The PDK used here is ASAP7 with modified .lib files: the timing, capacitance and power values were changed, while the .lef, .gds and wire RC files are unchanged. All results below are for the modified .lib, and differ from what the original PDK gives.

`config.mk`:
```
export PLATFORM = asap7
export DESIGN_NAME = saturn_alu_sequencer
export DESIGN_NICKNAME = d
export VERILOG_FILES = /design/src/rtl/saturn_alu_sequencer.sv
export SDC_FILE = /design/constraint.sdc
export NUM_CORES = 1
export LEC_CHECK = 0
export CAP_MARGIN = 10
export CORE_MARGIN = 2.5
export CORE_UTILIZATION = 53
export CORNER = TC
export CTS_BUF_LIST = BUFx4_ASAP7_75t_R BUFx8_ASAP7_75t_R
export DETAILED_ROUTE_END_ITERATION = 10
export DONT_BUFFER_PORTS = 1
export PLACE_DENSITY = 0.71
export SYNTH_ARGS = -nofsm -noshare
export SYNTH_HDL_FRONTEND = slang
export SYNTH_SLANG_ARGS = --single-unit
export TC_NLDM_LIB_FILES = /design/modified/asap7sc7p5t_AO_RVT_TT_nldm_211120.lib /design/modified/asap7sc7p5t_INVBUF_RVT_TT_nldm_220122.lib /design/modified/asap7sc7p5t_OA_RVT_TT_nldm_211120.lib /design/modified/asap7sc7p5t_SIMPLE_RVT_TT_nldm_211120.lib /design/modified/asap7sc7p5t_SEQ_RVT_TT_nldm_220123.lib
```
`constraint.sdc`:
```
# times in ps, capacitances in fF
create_clock -name i_clk -period 1340 [get_ports i_clk]
set_input_delay 402 -clock i_clk [delete_from_list [all_inputs] [get_ports i_clk]]
set_output_delay 402 -clock i_clk [all_outputs]
set_load 2 [all_outputs]
```
`src/rtl/saturn_alu_sequencer.sv`:
```
// Nibble-serial sequencer that walks a pointer window over two latched 64-bit sources for the ALU.
// Optional build macro SATURN_ALU_SEQ_BUSY_ERR_EN adds o_start_err, flagging starts requested while busy.
module saturn_alu_sequencer #(
  parameter int NIBBLES = 16
) (
  input  logic        i_clk,
  input  logic        i_reset,
  input  logic        i_clk_en,
  input  logic        i_start,
  input  logic [4:0]  i_opcode,
  input  logic [3:0]  i_ptr_begin,
  input  logic [3:0]  i_ptr_end,
  input  logic [63:0] i_src_1,
  input  logic [63:0] i_src_2,
  input  logic        i_carry,
  output logic [4:0]  o_opcode,
  output logic [3:0]  o_ptr_begin,
  output logic [3:0]  o_ptr_end,
  output logic        o_run,
  output logic        o_done,
  output logic [3:0]  o_prep_src_1_val,
  output logic [3:0]  o_prep_src_2_val,
  output logic        o_prep_carry,
  output logic [3:0]  o_calc_pos,
  input  logic [3:0]  i_calc_res_1_val,
  input  logic [3:0]  i_calc_res_2_val,
  input  logic        i_calc_carry,
  output logic [63:0] o_res_1,
  output logic [63:0] o_res_2,
  output logic        o_carry,
  output logic        o_busy
`ifdef SATURN_ALU_SEQ_BUSY_ERR_EN
  ,
  output logic        o_start_err
`endif
);

  typedef enum logic [1:0] {
    ST_IDLE = 2'd0,
    ST_RUN  = 2'd1,
    ST_DONE = 2'd2
  } state_t;

  state_t      r_state;
  logic [4:0]  r_opcode;
  logic [3:0]  r_ptr_begin;
  logic [3:0]  r_ptr_end;
  logic [63:0] r_src_1;
  logic [63:0] r_src_2;
  logic [3:0]  r_pos;
  logic        r_carry;
  logic [63:0] r_res_1;
  logic [63:0] r_res_2;
  logic        r_run;
  logic        r_done;
  logic        r_busy;

  logic        w_in_run;
  logic [3:0]  w_src_1_nib [NIBBLES];
  logic [3:0]  w_src_2_nib [NIBBLES];
  logic [NIBBLES-1:0] w_wr_en;
  logic [63:0] w_res_1_next;
  logic [63:0] w_res_2_next;

  assign w_in_run = (r_state == ST_RUN);

  // Per-nibble views of the sources and the write-back merge of the ALU results.
  for (genvar gi = 0; gi < NIBBLES; gi++) begin : g_nib
    assign w_src_1_nib[gi] = r_src_1[4*gi +: 4];
    assign w_src_2_nib[gi] = r_src_2[4*gi +: 4];
    assign w_wr_en[gi]     = (r_pos == 4'(gi));
    assign w_res_1_next[4*gi +: 4] = w_wr_en[gi] ? i_calc_res_1_val : r_res_1[4*gi +: 4];
    assign w_res_2_next[4*gi +: 4] = w_wr_en[gi] ? i_calc_res_2_val : r_res_2[4*gi +: 4];
  end

  // ALU-facing signals are only meaningful while walking; keep them quiet otherwise.
  assign o_prep_src_1_val = w_in_run ? w_src_1_nib[r_pos] : 4'd0;
  assign o_prep_src_2_val = w_in_run ? w_src_2_nib[r_pos] : 4'd0;
  assign o_prep_carry     = w_in_run ? r_carry : 1'b0;
  assign o_calc_pos       = w_in_run ? r_pos : 4'd0;

  assign o_opcode    = r_opcode;
  assign o_ptr_begin = r_ptr_begin;
  assign o_ptr_end   = r_ptr_end;
  assign o_res_1     = r_res_1;
  assign o_res_2     = r_res_2;
  assign o_carry     = r_carry;
  assign o_run       = r_run;
  assign o_done      = r_done;
  assign o_busy      = r_busy;

`ifdef SATURN_ALU_SEQ_BUSY_ERR_EN
  logic r_start_err;
  assign o_start_err = r_start_err;

  always_ff @(posedge i_clk) begin
    if (i_reset) begin
      r_start_err <= 1'b0;
    end else if (i_clk_en) begin
      r_start_err <= i_start && r_busy;
    end
  end
`endif

  always_ff @(posedge i_clk) begin
    if (i_reset) begin
      r_state     <= ST_IDLE;
      r_opcode    <= 5'd0;
      r_ptr_begin <= 4'd0;
      r_ptr_end   <= 4'd0;
      r_src_1     <= 64'd0;
      r_src_2     <= 64'd0;
      r_pos       <= 4'd0;
      r_carry     <= 1'b0;
      r_res_1     <= 64'd0;
      r_res_2     <= 64'd0;
      r_run       <= 1'b0;
      r_done      <= 1'b0;
      r_busy      <= 1'b0;
    end else if (i_clk_en) begin
      case (r_state)
        ST_IDLE: begin
          if (i_start) begin
            r_opcode    <= i_opcode;
            r_ptr_begin <= i_ptr_begin;
            r_ptr_end   <= i_ptr_end;
            r_src_1     <= i_src_1;
            r_src_2     <= i_src_2;
            r_res_1     <= i_src_1;
            r_res_2     <= i_src_2;
            r_carry     <= i_carry;
            r_pos       <= i_ptr_begin;
            r_state     <= ST_RUN;
            r_run       <= 1'b1;
            r_busy      <= 1'b1;
          end
        end
        ST_RUN: begin
          r_res_1 <= w_res_1_next;
          r_res_2 <= w_res_2_next;
          r_carry <= i_calc_carry;
          if (r_pos == r_ptr_end) begin
            r_state <= ST_DONE;
            r_done  <= 1'b1;
          end else begin
            // 4-bit increment wraps F->0 naturally.
            r_pos <= r_pos + 4'd1;
          end
        end
        ST_DONE: begin
          r_state <= ST_IDLE;
          r_done  <= 1'b0;
          r_run   <= 1'b0;
          r_busy  <= 1'b0;
        end
        default: begin
          r_state <= ST_IDLE;
          r_done  <= 1'b0;
          r_run   <= 1'b0;
          r_busy  <= 1'b0;
        end
      endcase
    end
  end

endmodule

```
`asap7_excerpts/config.mk`:
```
# Some lines of asap7/config.mk
# A value set with ?= is a default, which the design's own settings replace.
export DONT_USE_CELLS          = *x1p*_ASAP7* *xp*_ASAP7*
export DONT_USE_CELLS          += SDF* ICG*
export PLACE_DENSITY ?= 0.60
export MIN_ROUTING_LAYER       ?= M2
export MIN_CLK_ROUTING_LAYER   ?= M4
export MAX_ROUTING_LAYER       ?= M7
```
`asap7_excerpts/tech.lef`:
```
# Some lines of asap7/lef/asap7_tech_1x_201209.lef
LAYER M2
  TYPE ROUTING ;
  DIRECTION HORIZONTAL ;
  WIDTH 0.018 ;
  PITCH 0.045 0.036 ;
END M2
LAYER M3
  TYPE ROUTING ;
  DIRECTION VERTICAL ;
  PITCH 0.036 ;
  WIDTH 0.018 ;
END M3
LAYER M4
  TYPE ROUTING ;
  DIRECTION HORIZONTAL ;
  PITCH 0.048 ;
  WIDTH 0.024 ;
END M4
LAYER M5
  TYPE ROUTING ;
  DIRECTION VERTICAL ;
  PITCH 0.048 ;
  WIDTH 0.024 ;
END M5
LAYER M6
  TYPE ROUTING ;
  DIRECTION HORIZONTAL ;
  PITCH 0.064 ;
  WIDTH 0.032 ;
END M6
LAYER M7
  TYPE ROUTING ;
  DIRECTION VERTICAL ;
  PITCH 0.064 ;
  WIDTH 0.032 ;
  TYPE ROUTING ;
  DIRECTION VERTICAL ;
END M7
# Some lines of asap7/lef/asap7sc7p5t_28_R_1x_220121a.lef
SITE asap7sc7p5t
  CLASS CORE ;
  SIZE 0.054 BY 0.270 ;
END asap7sc7p5t
```
`asap7_excerpts/setRC.tcl`:
```
# Some lines of asap7/setRC.tcl
# Resistance in kohm and capacitance in fF, per um of wire. Final timing uses extracted values instead.
set_layer_rc -layer M2 -resistance 4.62311E-02 -capacitance 1.84542E-01
set_layer_rc -layer M3 -resistance 3.63251E-02 -capacitance 1.53955E-01
set_layer_rc -layer M4 -resistance 2.03083E-02 -capacitance 1.89434E-01
set_layer_rc -layer M5 -resistance 1.93005E-02 -capacitance 1.71593E-01
set_layer_rc -layer M6 -resistance 1.18619E-02 -capacitance 1.76146E-01
set_layer_rc -layer M7 -resistance 1.25311E-02 -capacitance 1.47030E-01
set_wire_rc -signal -resistance 3.23151E-02 -capacitance 1.73323E-01
set_wire_rc -clock -resistance 5.13971E-02 -capacitance 1.44549E-01
```
`asap7_excerpts/modified/cells.lib`:
```
/* modified .lib: these are not the original PDK's values */
/* An excerpt, not the whole library; the values are the modified ones that the flow read. It holds,
   for a selection of cell families, the type with the most total area after synthesis (run 1). It
   also covers part of the worst setup path after synthesis (run 1). Some of that path's arcs have
   their delay table, with only the index points near the path's slews and loads. Where several
   tables fit an arc's edges, the slowest sets its delay; tables that set no delay on this path are
   left out. The other tables are samples, cut to their first index points. Units and nominal
   conditions, the same in each file, are given once. Everything else is left out. */
/* /design/modified/asap7sc7p5t_AO_RVT_TT_nldm_211120.lib (modified) */
library (asap7sc7p5t_AO_RVT_TT_nldm_211120) {
  delay_model : table_lookup;
  capacitive_load_unit (1,ff);
  leakage_power_unit : "1pW";
  time_unit : "1ps";
  voltage_unit : "1V";
  nom_voltage : 0.7;
  lu_table_template (delay_template_7x7_x1) {
    variable_1 : input_net_transition;
    variable_2 : total_output_net_capacitance;
  }
  cell (AO21x1_ASAP7_75t_R) {
    area : 0.08748;
    leakage_power () {
      value : 63.0932;
    }
    pin (Y) {
      direction : output;
      function : "(A1 * A2) + (B)";
      max_capacitance : 46.08;
    }
    pin (A1) {
      direction : input;
      capacitance : 0.567145;
    }
    pin (A2) {
      direction : input;
      capacitance : 0.58142;
    }
    pin (B) {
      direction : input;
      capacitance : 0.582152;
    }
  }
  cell (AO32x1_ASAP7_75t_R) {
    area : 0.11664;
    pin (Y) {
      direction : output;
      function : "(A1 * A2 * A3) + (B1 * B2)";
      max_capacitance : 46.08;
      timing () {
        related_pin : "A2";
        timing_sense : positive_unate;
        timing_type : combinational;
        when : "(A1 * A3 * B1 * !B2)";
        cell_fall (delay_template_7x7_x1) {
          index_1 ("20, 40");
          index_2 ("0.72, 1.44, 2.88");
          values ( \
            "63.0571, 69.8314, 81.1141", \
            "73.0707, 79.8619, 91.1851" \
          );
        }
      }
    }
    pin (A1) {
      direction : input;
      capacitance : 0.512447;
    }
    pin (A2) {
      direction : input;
      capacitance : 0.425209;
    }
    pin (A3) {
      direction : input;
      capacitance : 0.474634;
    }
    pin (B1) {
      direction : input;
      capacitance : 0.451912;
    }
    pin (B2) {
      direction : input;
      capacitance : 0.409156;
    }
  }
}
/* /design/modified/asap7sc7p5t_INVBUF_RVT_TT_nldm_220122.lib (modified) */
library (asap7sc7p5t_INVBUF_RVT_TT_nldm_211120) {
  lu_table_template (delay_template_7x7_x1) {
    variable_1 : input_net_transition;
    variable_2 : total_output_net_capacitance;
  }
  cell (BUFx2_ASAP7_75t_R) {
    area : 0.0729;
    leakage_power () {
      value : 64.1202;
    }
    pin (Y) {
      direction : output;
      function : "A";
      max_capacitance : 92.16;
    }
    pin (A) {
      direction : input;
      capacitance : 0.454137;
    }
  }
  cell (BUFx3_ASAP7_75t_R) {
    area : 0.08748;
    pin (Y) {
      direction : output;
      function : "A";
      max_capacitance : 92.16;
      timing () {
        related_pin : "A";
        timing_sense : positive_unate;
        timing_type : combinational;
        cell_fall (delay_template_7x7_x1) {
          index_1 ("10, 20, 40, 80");
          index_2 ("2.88, 5.76");
          values ( \
            "37.4308, 44.269", \
            "44.1102, 50.9105", \
            "55.6148, 62.6406", \
            "71.5398, 78.9754" \
          );
        }
      }
    }
    pin (A) {
      direction : input;
      capacitance : 0.535152;
    }
  }
  cell (BUFx4f_ASAP7_75t_R) {
    area : 0.11664;
    pin (Y) {
      direction : output;
      function : "A";
      max_capacitance : 184.32;
      timing () {
        related_pin : "A";
        timing_sense : positive_unate;
        timing_type : combinational;
        cell_fall (delay_template_7x7_x1) {
          index_1 ("10, 20, 40");
          index_2 ("5.76, 11.52");
          values ( \
            "40.5844, 50.0859", \
            "47.2123, 56.6903", \
            "58.7554, 68.4127" \
          );
        }
      }
    }
    pin (A) {
      direction : input;
      capacitance : 0.853561;
    }
  }
  cell (BUFx6f_ASAP7_75t_R) {
    area : 0.1458;
    pin (Y) {
      direction : output;
      function : "A";
      max_capacitance : 184.32;
      timing () {
        related_pin : "A";
        timing_sense : positive_unate;
        timing_type : combinational;
        cell_fall (delay_template_7x7_x1) {
          index_1 ("20, 40");
          index_2 ("2.88, 5.76, 11.52");
          values ( \
            "38.6939, 42.7316, 49.589", \
            "49.6381, 53.8762, 60.9718" \
          );
        }
      }
    }
    pin (A) {
      direction : input;
      capacitance : 1.02244;
    }
  }
  cell (INVx1_ASAP7_75t_R) {
    area : 0.04374;
    leakage_power () {
      value : 40.4155;
    }
    pin (Y) {
      direction : output;
      function : "!A";
      max_capacitance : 46.08;
      timing () {
        related_pin : "A";
        timing_sense : negative_unate;
        timing_type : combinational;
        cell_rise (delay_template_7x7_x1) {
          index_1 ("5, 10, 20");
          index_2 ("0.72, 1.44, 2.88");
          values ( \
            "9.60094, 13.6793, 21.6499", \
            "12.0921, 16.1461, 24.0649", \
            "16.1145, 21.2234, 29.4188" \
          );
        }
      }
    }
    pin (A) {
      direction : input;
      capacitance : 0.613729;
    }
  }
}
/* /design/modified/asap7sc7p5t_OA_RVT_TT_nldm_211120.lib (modified) */
library (asap7sc7p5t_OA_RVT_TT_nldm_211120) {
  lu_table_template (delay_template_7x7_x1) {
    variable_1 : input_net_transition;
    variable_2 : total_output_net_capacitance;
  }
  power_lut_template (power_template_7x7_x1) {
    variable_1 : input_transition_time;
    variable_2 : total_output_net_capacitance;
  }
  cell (OA211x2_ASAP7_75t_R) {
    area : 0.11664;
    leakage_power () {
      value : 102.99;
    }
    pin (Y) {
      direction : output;
      function : "(A1 * B * C) + (A2 * B * C)";
      max_capacitance : 92.16;
      timing () {
        related_pin : "A1";
        timing_sense : positive_unate;
        timing_type : combinational;
        cell_fall (delay_template_7x7_x1) {
          index_1 ("10, 20, 40");
          index_2 ("1.44, 2.88");
          values ( \
            "36.8521, 41.2559", \
            "39.4759, 43.9029", \
            "45.0396, 49.4091" \
          );
        }
      }
      internal_power () {
        related_pin : "C";
        when : "(!A1 * A2 * B)";
        rise_power (power_template_7x7_x1) {
          index_1 ("5, 10");
          index_2 ("1.44, 2.88, 5.76");
          values ( \
            "0.164206, 0.1696, 0.176491", \
            "0.162486, 0.168001, 0.175366" \
          );
        }
      }
    }
    pin (A1) {
      direction : input;
      capacitance : 0.527139;
    }
    pin (A2) {
      direction : input;
      capacitance : 0.558261;
    }
    pin (B) {
      direction : input;
      capacitance : 0.425317;
    }
    pin (C) {
      direction : input;
      capacitance : 0.43681;
    }
  }
}
/* /design/modified/asap7sc7p5t_SIMPLE_RVT_TT_nldm_211120.lib (modified) */
library (asap7sc7p5t_SIMPLE_RVT_TT_nldm_211120) {
  lu_table_template (delay_template_7x7_x1) {
    variable_1 : input_net_transition;
    variable_2 : total_output_net_capacitance;
  }
  power_lut_template (power_template_7x7_x1) {
    variable_1 : input_transition_time;
    variable_2 : total_output_net_capacitance;
  }
  cell (AND3x1_ASAP7_75t_R) {
    area : 0.08748;
    leakage_power () {
      value : 64.4864;
    }
    pin (Y) {
      direction : output;
      function : "(A * B * C)";
      max_capacitance : 46.08;
      timing () {
        related_pin : "A";
        timing_sense : positive_unate;
        timing_type : combinational;
        cell_rise (delay_template_7x7_x1) {
          index_1 ("5, 10");
          index_2 ("0.72, 1.44");
          values ( \
            "37.0164, 43.4087", \
            "39.2063, 45.6785" \
          );
        }
      }
    }
    pin (A) {
      direction : input;
      capacitance : 0.560267;
    }
    pin (B) {
      direction : input;
      capacitance : 0.525364;
    }
    pin (C) {
      direction : input;
      capacitance : 0.524675;
    }
  }
  cell (NAND2x1_ASAP7_75t_R) {
    area : 0.08748;
    leakage_power () {
      value : 58.3907;
    }
    pin (Y) {
      direction : output;
      function : "(!A) + (!B)";
      max_capacitance : 46.08;
      timing () {
        related_pin : "A";
        timing_sense : negative_unate;
        timing_type : combinational;
        cell_rise (delay_template_7x7_x1) {
          index_1 ("5, 10, 20");
          index_2 ("0.72, 1.44");
          values ( \
            "14.7355, 18.9446", \
            "17.1713, 21.5187", \
            "22.366, 26.6314" \
          );
        }
      }
      internal_power () {
        related_pin : "B";
        rise_power (power_template_7x7_x1) {
          index_1 ("5, 10");
          index_2 ("0.72, 1.44, 2.88");
          values ( \
            "0.118276, 0.122981, 0.126792", \
            "0.113623, 0.117309, 0.121573" \
          );
        }
      }
    }
    pin (A) {
      direction : input;
      capacitance : 0.772343;
    }
    pin (B) {
      direction : input;
      capacitance : 0.772458;
    }
  }
  cell (NOR2x1_ASAP7_75t_R) {
    area : 0.08748;
    leakage_power () {
      value : 42.6727;
    }
    pin (Y) {
      direction : output;
      function : "(!A * !B)";
      max_capacitance : 46.08;
      timing () {
        related_pin : "A";
        timing_sense : negative_unate;
        timing_type : combinational;
        cell_rise (delay_template_7x7_x1) {
          index_1 ("5, 10, 20");
          index_2 ("0.72, 1.44");
          values ( \
            "15.3836, 20.0341", \
            "17.8759, 22.563", \
            "21.8329, 27.0485" \
          );
        }
      }
    }
    pin (A) {
      direction : input;
      capacitance : 1.11151;
    }
    pin (B) {
      direction : input;
      capacitance : 1.12907;
    }
  }
  cell (OR3x1_ASAP7_75t_R) {
    area : 0.08748;
    leakage_power () {
      value : 43.4661;
    }
    pin (Y) {
      direction : output;
      function : "(A) + (B) + (C)";
      max_capacitance : 46.08;
      timing () {
        related_pin : "B";
        timing_sense : positive_unate;
        timing_type : combinational;
        cell_fall (delay_template_7x7_x1) {
          index_1 ("10, 20, 40");
          index_2 ("0.72, 1.44, 2.88");
          values ( \
            "55.9984, 63.0262, 74.6642", \
            "60.6936, 67.7243, 79.3557", \
            "69.4749, 76.5913, 88.3182" \
          );
        }
      }
    }
    pin (A) {
      direction : input;
      capacitance : 0.490952;
    }
    pin (B) {
      direction : input;
      capacitance : 0.459041;
    }
    pin (C) {
      direction : input;
      capacitance : 0.459279;
    }
  }
  cell (XOR2x2_ASAP7_75t_R) {
    area : 0.16038;
    leakage_power () {
      value : 186.65;
    }
    pin (Y) {
      direction : output;
      function : "(A * !B) + (!A * B)";
      max_capacitance : 92.16;
      timing () {
        related_pin : "A";
        timing_sense : positive_unate;
        timing_type : combinational;
        when : "!B";
        cell_rise (delay_template_7x7_x1) {
          index_1 ("5, 10");
          index_2 ("1.44, 2.88, 5.76");
          values ( \
            "38.0756, 44.533, 55.6", \
            "40.0695, 46.5225, 57.5894" \
          );
        }
      }
    }
    pin (A) {
      direction : input;
      capacitance : 0.939254;
    }
    pin (B) {
      direction : input;
      capacitance : 0.991472;
    }
  }
}
/* /design/modified/asap7sc7p5t_SEQ_RVT_TT_nldm_220123.lib (modified) */
library (asap7sc7p5t_SEQ_RVT_TT_nldm_220123) {
  lu_table_template (delay_template_7x7) {
    variable_1 : input_net_transition;
    variable_2 : total_output_net_capacitance;
  }
  power_lut_template (passive_power_template_7x1) {
    variable_1 : input_transition_time;
  }
  cell (DFFHQNx1_ASAP7_75t_R) {
    area : 0.2916;
    leakage_power () {
      value : 144.734;
    }
    pin (QN) {
      direction : output;
      function : "IQN";
      max_capacitance : 46.08;
      timing () {
        related_pin : "CLK";
        timing_sense : non_unate;
        timing_type : rising_edge;
        cell_fall (delay_template_7x7) {
          index_1 ("5, 10, 20");
          index_2 ("0.72, 1.44");
          values ( \
            "69.4566, 77.4625", \
            "72.117, 80.1207", \
            "77.1223, 85.1283" \
          );
        }
      }
    }
    pin (CLK) {
      direction : input;
      capacitance : 0.370294;
      internal_power () {
        when : "(!D * !QN)";
        fall_power (passive_power_template_7x1) {
          index_1 ("5, 10, 20");
          values ( \
            "0.430378, 0.427804, 0.423379" \
          );
        }
      }
    }
    pin (D) {
      direction : input;
      capacitance : 0.435881;
    }
    ff (IQN,IQNN) {
      clocked_on : "CLK";
      next_state : "!D";
    }
  }
}
```
The following results are with the modified .lib, not the original.
Word level (Yosys, flattened, before mapping)
Index checks and enable logic that the tools add are counted.
- flip-flop bits (word level): 278
- bits of input ports: 155
- output and inout bits: 158
- logic and storage cells: 166
- $add $sub $neg: 1
- magnitude comparators: 1
- eq/ne operators: 36
- muxes and demuxes: 58
- bitwise gates (word level): 3
- reduce and logical (&&, ||, !) cells: 25
- operator list (kind ; number):
    $pmux 64 s2 ; 2
    $mux 4 ; 41
    $mux 64 ; 2
    $reduce_and 4->1 ; 17
    $ne 2x1->1 const B ; 17
    $bmux 4 s4 ; 2
    $eq 4x4->1 const B ; 8
    $eq 4x3->1 const B ; 4
    $reduce_and 3->1 ; 5
    $eq 4x2->1 const B ; 2
    $pmux 4 s2 ; 1
    $pmux 1 s2 ; 3
    $ge 5x5->1 const B ; 1
    $not 4->5 ; 1
    $add 4x1->4 const B ; 1
    $eq 4x1->1 const B ; 1
    $eq 4x4->1 ; 1
    $logic_not 4->1 ; 1
    $mux 1 ; 4
    $mux 2 ; 2
    $ne 2x2->1 const B ; 2
    $pmux 2 s2 ; 1
    $eq 2x1->1 const B ; 1
    $logic_not 2->1 ; 1
    other kinds (2) ; 3

Depth between registers and ports, before layout
Gate-level depths: netlist (run 1).
- word-level depth: 5
- depth in mapped cells: 9
- gate-level depth less buffers: 5

Worst setup path before layout (run 1)
No wires, ideal clock.
- path kind: reg2out
- start point: reg r_pos[1]
- end point: out o_prep_src_1_val[0]
- arrival: 437.7 ps
- required time: 938.0 ps
- slack: 500.3 ps
- cell stages (with the launch flop): 8
- path buffers: 4
- path through: DFFHQNx1 -> BUFx6f -> BUFx4f -> BUFx6f -> BUFx3 -> OA211x2 -> OR3x1 -> AO32x1
- word-level cells in the longest chain between the ends: 5
- RTL lines (what ; RTL line ; text):
    from (decl) ; 50 ; logic [3:0] r_pos;
    from (signal assigned) ; 132 ; r_pos <= i_ptr_begin;
    from (signal assigned) ; 147 ; r_pos <= r_pos + 4'd1;
    $not 4->5 (implied by the code) ; 77 ; assign o_prep_src_1_val = w_in_run ? w_src_1_nib[r_pos] : 4'd0;
    $bmux 4 s4 ; 77 ;
    $mux 4 (implied by the code) (2 in a row) ; 77 ;
    $mux 4 ; 77 ;
    to (decl) ; 21 ; output logic [3:0] o_prep_src_1_val,
No other way between the ends. The select of a mux whose other input is x is not followed.

Final worst setup path (run 1)
- start point: reg r_pos[1]
- end point: out o_prep_src_1_val[2]
The elaborated chain is that of the path after synthesis.

The excerpt's cells in the synthesized netlist (run 1)
- instances and area (cell type ; number ; area of all instances (sq um)):
    DFFHQNx1 ; 278 ; 81.065
    OA211x2 ; 327 ; 38.141
    NAND2x1 ; 247 ; 21.608
    AO21x1 ; 246 ; 21.520
    INVx1 ; 217 ; 9.492
    BUFx2 ; 118 ; 8.602
    BUFx3 ; 27 ; 2.362
    OR3x1 ; 24 ; 2.100
    AND3x1 ; 18 ; 1.575
    AO32x1 ; 10 ; 1.166
    BUFx4f ; 9 ; 1.050
    NOR2x1 ; 12 ; 1.050
    BUFx6f ; 7 ; 1.021
    XOR2x2 ; 4 ; 0.642
    other types (13) ; 47 ; 5.103
    total ; 1591 ; 196.495

Cell delays on the worst setup path before layout (run 1)
No wires, ideal clock.
- path kind: reg2out
- clock arrival at the launching flip-flop: 0.0 ps
- arcs (cell type ; timing arc ; transitions ; slew at the input (ps) ; fanout ; output load (fF) ; cell delay (ps)):
    DFFHQNx1 ; CLK->QN ; rise->fall ; 0.0 ; 1 ; 1.02 ; 70.2
    BUFx6f ; A->Y ; fall->fall ; 32.7 ; 8 ; 5.26 ; 49.1
    BUFx4f ; A->Y ; fall->fall ; 20.8 ; 10 ; 5.94 ; 48.0
    BUFx6f ; A->Y ; fall->fall ; 26.8 ; 10 ; 7.02 ; 48.1
    BUFx3 ; A->Y ; fall->fall ; 23.8 ; 10 ; 5.74 ; 53.1
    OA211x2 ; A1->Y ; fall->fall ; 32.1 ; 1 ; 0.46 ; 39.9
    OR3x1 ; B->Y ; fall->fall ; 13.7 ; 1 ; 0.42 ; 54.8
    AO32x1 ; A2->Y ; fall->fall ; 20.9 ; 1 ; 2.00 ; 74.7
- arrival: 437.7 ps
- required time: 938.0 ps
- slack: 500.3 ps

The following results are with the modified .lib, not the original.
==> results by group, run 1 <==
Run status
  • Run status: finished clean

Route
  • DR top layer: M5
  • Routed wire per std cell: 3.62 um
  • 1st-pass router iterations: 4
  • WL final: 5970 um
  • DRC: 0
  • M4 Routed Length: 951 um
  • Via-to-Cell Ratio: 9.01
  • DRT M2 WL: 2080 um
  • Initial DRC count: 635
  • WL M3: 2480 um
  • DR vias: 14800
  • Post-DRT Antenna Nets: 0

Layout
  • Share of layout cells above drive strength 1: 0.284
  • Multi-input combinational cell area: 92.8 um2
  • Nets: 1643
  • FF/Latch Area: 81.2 um2
  • Non-Filler Instances: 1646
  • Diodes inserted: 0
  • Synthesis-to-finish area growth: 0.898%
  • Filler cells: 1875

Synth
  • Synth area leaders: DFFHQNx1, OA211x2, NAND2x1
  • Syn Std Cell Area: 196 um2
  • Post-synth top cells: OA211x2, DFFHQNx1, NAND2x1, AO21x1, INVx1
  • Synth top area share: 0.413
  • Post-Synthesis Cells: 1591
  • Post-synth top flop: DFFHQNx1
  • Area leader, netlist: DFFHQNx1
  • Distinct cells, synth: 27
  • Synth async-reset ratio: 0
  • Synth Net Count: 1746
  • Synth Area per Inst: 0.124 um2
  • Most frequent cell after synthesis: OA211x2
  • Sequential element share of the synthesized area: 0.413
  • Yosys warning total: 1
  • FF+latch count, synth: 278

Clocking
  • CTS Sinks: 278
  • Resized Gates After CTS: 0
  • Clock slew at reported path FFs: 27 ps
  • # hold bufs at CTS: 0
  • CTS Buffer Depth: 3
  • Clock Latency Late Sink: 183 ps
  • Htree depth: 2
  • CTS Buf Count: 36
  • TritonCTS clock tree: built
  • Post-CTS setup buffers: 0
  • CTS root buf: BUFx4

Placed design
  • Hpwl dp: 4270 um
  • PortBufs: 0
  • RePlAce Congestion: 0.603
  • Placed insts: 1590
  • Post-placement worst setup slack: 343 ps

Worst setup path
  • Crit Path Max Fanout: 109
  • CP top delay family: flip-flops
  • Slowest CP cell: DFFHQNx3
  • Kind of critical path: flip-flop to primary output
  • Crit-path cells: BUFx6f -> NAND2x1 -> OA211x2 -> OR3x1 -> OA21x2 -> AO32x1
  • Setup crit start kind: flip-flop
  • CP Capture Type: primary output
  • Worst Path Buf+Inv: 1
  • Required time worst endpoint: 938 ps
  • Critical path data arrival time: 807 ps
  • Crit-path max cell delay: 180 ps

Power and ir drop
  • Pwr dens: 2510 nW/um2
  • Leakage: 103 nW
  • Maximum VDD drop: 0.566 mV

Floorplanning
  • Die Ht: 24.3 um
  • Die outline area: 588 um2
  • Die W: 24.3 um
  • Std-Cell Core Area: 362 um2
  • Starting density of the core: 0.542
  • # rows: 70
  • Boundary pin count: 313

Timing
  • Final slew viol count: 0
  • Setup TNS: 0 ps
  • Max-slew headroom: 0.0700
  • Final Hold Vio Count: 0
  • Final WS setup: 131 ps
  • Tcrit/Tclk final: 0.903
  • RSZ-0062 raised after global routing: false
  • Final setup violation count: 0
  • Max frequency: 827 MHz
  • Tmin final: 1209 ps
  • Layout Skew: 9.56 ps
  • Actual slew at the worst max-slew pin: 298 ps

Worst hold path
  • Hold crit path type: flip-flop to flip-flop

Global route
  • Total track usage: 0.115
  • Largest net degree at the start of global routing: 122
  • Grt total ovfl: 0
  • Vias in the first global route: 12400
  • First-pass GRT wire length: 8240 um

Run
  • Maxcap violations: 0
cells in the final DEF (no fill, tap or decap), types with 7 or more instances in the layout:
cell,netlist,layout
NOR2x1,12,12
OR4x1,8,8
AO21x1,246,246
OAI21x1,10,10
OR3x1,24,24
AND3x1,18,18
BUFx3,27,13
DFFHQNx1,278,274
NAND2x1,247,247
OA21x2,11,11
BUFx4,0,14
AO32x1,10,10
BUFx6f,7,7
BUFx8,0,39
INVx1,217,216
OA211x2,327,327
sequential cells by signal, indices dropped and copies added (netlist names):
signal       cells
o_ptr_begin      4
o_opcode         5
o_ptr_end        4
o_done           1
o_res_1         64
r_pos            4
r_src_1         64
r_state          2
o_res_2         64
o_busy           1
o_carry          1
r_src_2         64
path summary, 6_finish.rpt:
path	slack, ps	depth (start not counted)	to	startpoint
setup / recovery	131	6	o_prep_src_1_val[2]	r_pos[1]
hold / removal	94	1	o_busy	o_busy
setup reg to reg	509	6	o_res_1[52]	r_pos[1]
hold reg to reg	94	1	o_busy	o_busy
area by class of cell:
| type | instances | area share |
|---|---|---|
| well taps | 140 | 0.0206 |
| inverters | 219 | 0.0488 |
| repair buffers | 20 | 0.0109 |
| flip-flops and latches | 278 | 0.409 |
| clock buffers | 53 | 0.0416 |
| multi-input cells | 933 | 0.468 |
| clock inverters | 3 | 0.000882 |
worst reg2reg max path, delay by kind of cell (launching register included):
kind | cells | stage delay [ps]
buffers and inverters | 2 | 280
AOI/OAI and AO/OA | 2 | 181
DFF | 1 | 180
and+or+nand+nor | 2 | 167
per-layer routing:
| metal | up-vias | global-route usage |
|---|---|---|
| M6 | 0 | 0 |
| M3 | 1358 | 0.199 |
| M1 | 5236 | - |
| M5 | 0 | 0.0508 |
| M4 | 250 | 0.0670 |
| M7 | - | 0 |
| M2 | 7992 | 0.252 |
where the power goes:
group / switching [mW] / internal (mW)
Combinational: 0.0638 / 0.0480
Clock: 0.0744 / 0.0918
Sequential: 0.0153 / 0.204
metrics by stage:
stage / utilization / cell area, um2 / hold WS, ps / power, mW
global placement: 0.524 / 190 / 93.7 / 0.336
global route: 0.547 / 198 / 98.0 / 0.513
floorplan: - / 196 / 89.9 / 0.324
finish: 0.547 / 198 / 94.5 / 0.497
detailed placement: 0.524 / 190 / 94.5 / 0.337
CTS: 0.547 / 198 / 94.8 / 0.497
logic make-up after synthesis:
| group | Yosys count | synth area share |
|---|---|---|
| DFF | 278 | 0.413 |
| and+or+nand+nor | 319 | 0.144 |
| buffers and inverters | 380 | 0.115 |
| xor gates and xnor gates | 4 | 0.00326 |
| AOI/OAI and AO/OA | 610 | 0.325 |
No activity file was read; power rests on OpenSTA's default activity.
==> run 2: changes to the inputs <==
--- a/config.mk
+++ b/config.mk
@@ -7,12 +7,13 @@
 export LEC_CHECK = 0
 export CAP_MARGIN = 10
 export CORE_MARGIN = 2.5
-export CORE_UTILIZATION = 53
+export CORE_UTILIZATION = 65
 export CORNER = TC
 export CTS_BUF_LIST = BUFx4_ASAP7_75t_R BUFx8_ASAP7_75t_R
 export DETAILED_ROUTE_END_ITERATION = 10
 export DONT_BUFFER_PORTS = 1
-export PLACE_DENSITY = 0.71
+export PLACE_DENSITY = 0.84
+export REMOVE_ABC_BUFFERS = 1
 export SYNTH_ARGS = -nofsm -noshare
 export SYNTH_HDL_FRONTEND = slang
 export SYNTH_SLANG_ARGS = --single-unit
The following results are with the modified .lib, not the original.
==> run 2 against run 1 <==
Net effect:
- the run now ends with slew limit unresolved
- global-route usage rose by 0.81 points
- clock skew rose by 1.8 ps
- sequential share of layout area fell by 0.054 points
- register-to-register slack improved by 33 ps
- critical path type unchanged
- utilization rose by 13 points
==> results by group, run 2 (synthesis results as in run 1) <==
Run status
  • Run status: complete, but fails checks
  • Failing checks: slew limit

Route
  • DR top layer: M5
  • WL M3: 2280 um
  • Routed wire per std cell: 3.32 um
  • Via-to-Cell Ratio: 8.98
  • WL final: 5450 um
  • M4 Routed Length: 941 um
  • DRT M2 WL: 1800 um
  • DR vias: 14700
  • 1st-pass router iterations: 4
  • DRC: 0
  • Post-DRT Antenna Nets: 0
  • Initial DRC count: 575

Power and ir drop
  • Sw power: 0.152 mW
  • P_int: 0.345 mW
  • Maximum VDD drop: 1.03 mV
  • Leakage: 103 nW
  • Sequential share of power: 0.441
  • Pwr dens: 2500 nW/um2
  • Comb power frac: 0.223
  • Clock power frac: 0.336
  • Sw frac: 0.306

Timing
  • Max frequency: 835 MHz
  • Actual slew at the worst max-slew pin: 329 ps
  • Hold_ws: 94.6 ps
  • RSZ-0062 raised after global routing: false
  • Tmin final: 1198 ps
  • Final slew viol count: 43
  • Tcrit/Tclk final: 0.894
  • Final Hold Vio Count: 0
  • Max-slew headroom: -0.0288
  • Layout Skew: 11.4 ps
  • Final setup violation count: 0

Global route
  • Largest net degree at the start of global routing: 132
  • First-pass GRT wire length: 7760 um
  • Vias in the first global route: 12400
  • Total track usage: 0.123
  • Grt total ovfl: 0

Worst setup path
  • Critical path data arrival time: 796 ps
  • Kind of critical path: flip-flop to primary output
  • Worst path most repeated cell: AO21x1
  • Crit-path cells: BUFx3 -> NOR2x1 -> AO21x1 -> AO21x1 -> OA21x2 -> AO32x1
  • Crit Path Max Fanout: 52
  • Slowest CP cell: DFFHQNx3
  • Setup crit start kind: flip-flop
  • Crit-path max cell delay: 208 ps
  • CP Capture Type: primary output
  • Required time worst endpoint: 938 ps

Clocking
  • CTS Buf Count: 34
  • Clock Latency Late Sink: 183 ps
  • TritonCTS clock tree: built
  • Resized Gates After CTS: 0
  • Post-CTS setup buffers: 0
  • CTS Sinks: 278
  • CTS root buf: BUFx4
  • CTS Buffer Depth: 3
  • # hold bufs at CTS: 0
  • Htree depth: 2
  • Clock slew at reported path FFs: 28 ps

Placed design
  • Dpl cell area: 190 um2
  • RePlAce Congestion: 0.593
  • PortBufs: 0
  • Placed insts: 1581
  • Hpwl dp: 3780 um

Floorplanning
  • Boundary pin count: 313
  • Die W: 22.4 um
  • Std-Cell Core Area: 295 um2
  • Starting density of the core: 0.666
  • Die outline area: 501 um2
  • # rows: 63
  • Die Ht: 22.4 um

Worst hold path
  • Hold crit path type: flip-flop to flip-flop

Layout
  • Design area: 199 um2
  • Synthesis-to-finish area growth: 1.03%
  • Leading cell type in the layout, fill and taps excluded: OA211x2
  • Most frequent cells in the layout: OA211x2, DFFHQNx1, NAND2x1, AO21x1, INVx1
  • Diodes inserted: 0
  • Share of layout cells above drive strength 1: 0.288
  • Nets: 1646
  • Non-Filler Instances: 1640

Run
  • Maxcap violations: 0
==> run 2: changes by cell type in the layout (fill, tap and decap cells not counted) <==
cell / before / now
INVx3: 1 / 2
BUFx6f: 7 / 8
BUFx8: 39 / 37
INVx2: 4 / 3
BUFx4: 14 / 19
BUFx3: 13 / 17
==> run 2: metal layers <==
layer  GRT usage  vias to the layer above
M3         0.216                     1494
M4        0.0661                      291
M6             0                        0
M1             -                     5247
M7             0                        -
M5        0.0571                        0
M2         0.270                     7699
==> run 2: path summary, 6_finish.rpt <==
kind	startpoint	end	slack [ps]	depth (start not counted)
max	r_pos[1]	o_prep_src_1_val[1]	142	6
min	o_busy	o_busy	95	1
max reg2reg	r_state[1]	o_res_1[37]	542	6
min reg2reg	o_busy	o_busy	95	1
==> run 2: critical path: cells and delay by family, from the launching register on <==
kind,cells,cell delay (ps)
simple gates,1,46
buf+inv,1,131
compound gates,4,219
flops,1,208
==> run 2: area by class of cell <==
cell class | count | area (um2)
inverter | 219 | 9.67
clock inverter | 3 | 0.190
clock buffer | 56 | 8.41
timing repair buffer | 25 | 2.65
tap | 126 | 3.67
fill | 1501 | 96.3
sequential | 278 | 81.2
multi-input combinational | 933 | 92.8
==> run 2: metrics by stage <==
stage          utilization  setup slack (ps)  power (mW)  setup TNS [ps]
2_1_floorplan            -              -726       0.329         -122732
3_3_place_gp         0.644               348       0.335               0
3_5_place_dp         0.644               347       0.336               0
4_1_cts              0.673               144       0.496               0
5_1_grt              0.673               121       0.512               0
6_report             0.673               142       0.497               0
==> run 2: power groups by stage <==
| stage | Combinational, mW | Sequential [mW] | Clock [mW] |
|---|---|---|---|
| after floorplan | 0.102 | 0.227 | 0 |
| after global placement | 0.109 | 0.227 | 0 |
| after detailed placement | 0.110 | 0.227 | 0 |
| after CTS | 0.110 | 0.219 | 0.167 |
| after global routing | 0.117 | 0.221 | 0.175 |
| final | 0.111 | 0.219 | 0.167 |
==> run 3: changes to the inputs <==
--- a/config.mk
+++ b/config.mk
@@ -12,7 +12,7 @@
 export CTS_BUF_LIST = BUFx4_ASAP7_75t_R BUFx8_ASAP7_75t_R
 export DETAILED_ROUTE_END_ITERATION = 10
 export DONT_BUFFER_PORTS = 1
-export PLACE_DENSITY = 0.84
+export PLACE_DENSITY_LB_ADDON = 0.3
 export REMOVE_ABC_BUFFERS = 1
 export SYNTH_ARGS = -nofsm -noshare
 export SYNTH_HDL_FRONTEND = slang
The following results are with the modified .lib, not the original.
==> run 3 against run 2 <==
Net effect:
- the run still ends with slew limit unresolved
- wire length down 2.4%
- die area unchanged
- final area down 0.18%
- via count down 2.0%
- largest power group unchanged
==> results by group, run 3 (synthesis results as in run 1) <==
Run status
  • Run status: complete, but fails checks
  • Failing checks: slew limit

Worst hold path
  • Worst hold start: o_busy
  • Hold Path Cell Cnt: 1
  • Hold crit path type: flip-flop to flip-flop
  • Hold endpoint: o_busy

Timing
  • Hold_ws: 96.5 ps
  • Final slew viol count: 24
  • Max frequency: 845 MHz
  • Layout Skew: 10.7 ps
  • Final setup violation count: 0
  • Actual slew at the worst max-slew pin: 322 ps
  • RSZ-0062 raised after global routing: false
  • Tcrit/Tclk final: 0.884
  • Tmin final: 1184 ps
  • Setup TNS: 0 ps
  • Final Hold Vio Count: 0
  • Max-slew headroom: -0.00584

Global route
  • Total track usage: 0.120
  • Grt total ovfl: 0
  • First-pass GRT wire length: 7610 um
  • Largest net degree at the start of global routing: 134
  • Vias in the first global route: 12200

Worst setup path
  • Critical path data arrival time: 782 ps
  • R2r endpoint: o_res_1[10]
  • CP Capture Type: primary output
  • CP top delay family: compound AO/OA/AOI/OAI gates
  • Setup crit start kind: flip-flop
  • Slowest CP cell: DFFHQNx3
  • CP Launch Point: r_pos[1]
  • Reg2reg setup slack: 521 ps
  • Required time worst endpoint: 938 ps
  • Crit-path cells: BUFx3 -> NOR2x1 -> AO21x1 -> AO21x1 -> OA21x2 -> AO32x1
  • Crit Path Max Fanout: 42
  • Kind of critical path: flip-flop to primary output
  • Worst R2R Start: r_state[1]
  • Crit-path max cell delay: 188 ps
  • Worst Path Buf+Inv: 1
  • Worst path most repeated cell: AO21x1
  • Worst reg2reg path depth: 7

Floorplanning
  • Die W: 22.4 um
  • Die Ht: 22.4 um
  • Die outline area: 501 um2
  • # rows: 63
  • Starting density of the core: 0.666
  • Std-Cell Core Area: 295 um2
  • Boundary pin count: 313

Clocking
  • CTS Sinks: 278
  • Clock Latency Late Sink: 181 ps
  • Post-CTS setup buffers: 0
  • TritonCTS clock tree: built
  • CTS Buf Count: 35
  • # hold bufs at CTS: 0
  • Resized Gates After CTS: 0
  • Htree depth: 2
  • Clock slew at reported path FFs: 27 ps
  • CTS root buf: BUFx4
  • CTS Buffer Depth: 3

Power and ir drop
  • Leakage: 103 nW
  • Pwr dens: 2510 nW/um2
  • Maximum VDD drop: 1.14 mV

Layout
  • Nets: 1643
  • Share of layout cells above drive strength 1: 0.286
  • Design area: 198 um2
  • Diodes inserted: 0
  • Most frequent cells in the layout: OA211x2, DFFHQNx1, NAND2x1, AO21x1, INVx1
  • Synthesis-to-finish area growth: 0.853%
  • Leading cell type in the layout, fill and taps excluded: OA211x2

Route
  • WL final: 5320 um
  • 1st-pass router iterations: 6
  • DRC: 0
  • Initial DRC count: 533
  • DR vias: 14400
  • Routed wire per std cell: 3.25 um
  • Post-DRT Antenna Nets: 0
  • Via-to-Cell Ratio: 8.83

Placed design
  • Hpwl dp: 3700 um
  • PortBufs: 0
  • RePlAce Congestion: 0.567
  • Dpl cell area: 189 um2

Run
  • Maxcap violations: 0
[run 3: worst max-delay path by stage]
| stage | to | slack (ps) | cells past startpoint |
|---|---|---|---|
| 2_1_floorplan | r_src_1[0] | -726 | 4 |
| 3_3_place_gp | o_prep_src_2_val[2] | 362 | 6 |
| 3_5_place_dp | o_prep_src_2_val[3] | 356 | 6 |
| 4_1_cts | o_prep_src_2_val[3] | 159 | 6 |
| 5_1_grt | o_prep_src_2_val[3] | 127 | 6 |
| 6_report | o_prep_src_2_val[3] | 156 | 6 |
[run 3: report_power, final]
part / leakage (nW) / internal (mW) / total (mW) / switching [mW]
registers: 39.6 / 0.204 / 0.218 / 0.0143
logic: 57.6 / 0.0482 / 0.111 / 0.0630
clock network: 5.47 / 0.0949 / 0.169 / 0.0738
total: 103 / 0.347 / 0.498 / 0.151
[run 3: final cells by class]
cell class                 instances  area (um2)
sequential                       278        81.2
clock inverter                     3       0.190
timing repair buffer              21        2.19
clock buffer                      55        8.53
fill                            1568        96.7
tap                              126        3.67
multi-input combinational        933        92.8
inverter                         219        9.67
[run 3: per-stage QoR]
| step | instances | util | setup slack (ps) | power, mW |
|---|---|---|---|---|
| after floorplan | 1430 | - | -726 | 0.329 |
| after global placement | 1577 | 0.643 | 362 | 0.335 |
| after detailed placement | 1577 | 0.643 | 356 | 0.336 |
| after CTS | 1635 | 0.672 | 159 | 0.497 |
| after global routing | 1635 | 0.672 | 127 | 0.514 |
| final | 1635 | 0.672 | 156 | 0.498 |
[run 3: worst register-to-register path, delay by kind of cell (launching register included)]
kind,cells,stage delay [ps]
AO/OA/AOI/OAI,3,258
buffers and inverters,2,260
flip-flops,1,176
AND/OR/NAND/NOR,2,103
[run 3: layer usage]
| metal | vias to the layer above | routed length (um) | part of all wire | track usage |
|---|---|---|---|---|
| M1 | 5239 | - | - | - |
| M2 | 7596 | 1770 | 0.33 | 0.259 |
| M3 | 1351 | 2180 | 0.41 | 0.208 |
| M4 | 254 | 914 | 0.17 | 0.0702 |
| M5 | 2 | 459 | 0.086 | 0.0589 |
| M6 | 0 | 0 | 0 | 0 |
| M7 | - | 0 | 0 | 0 |
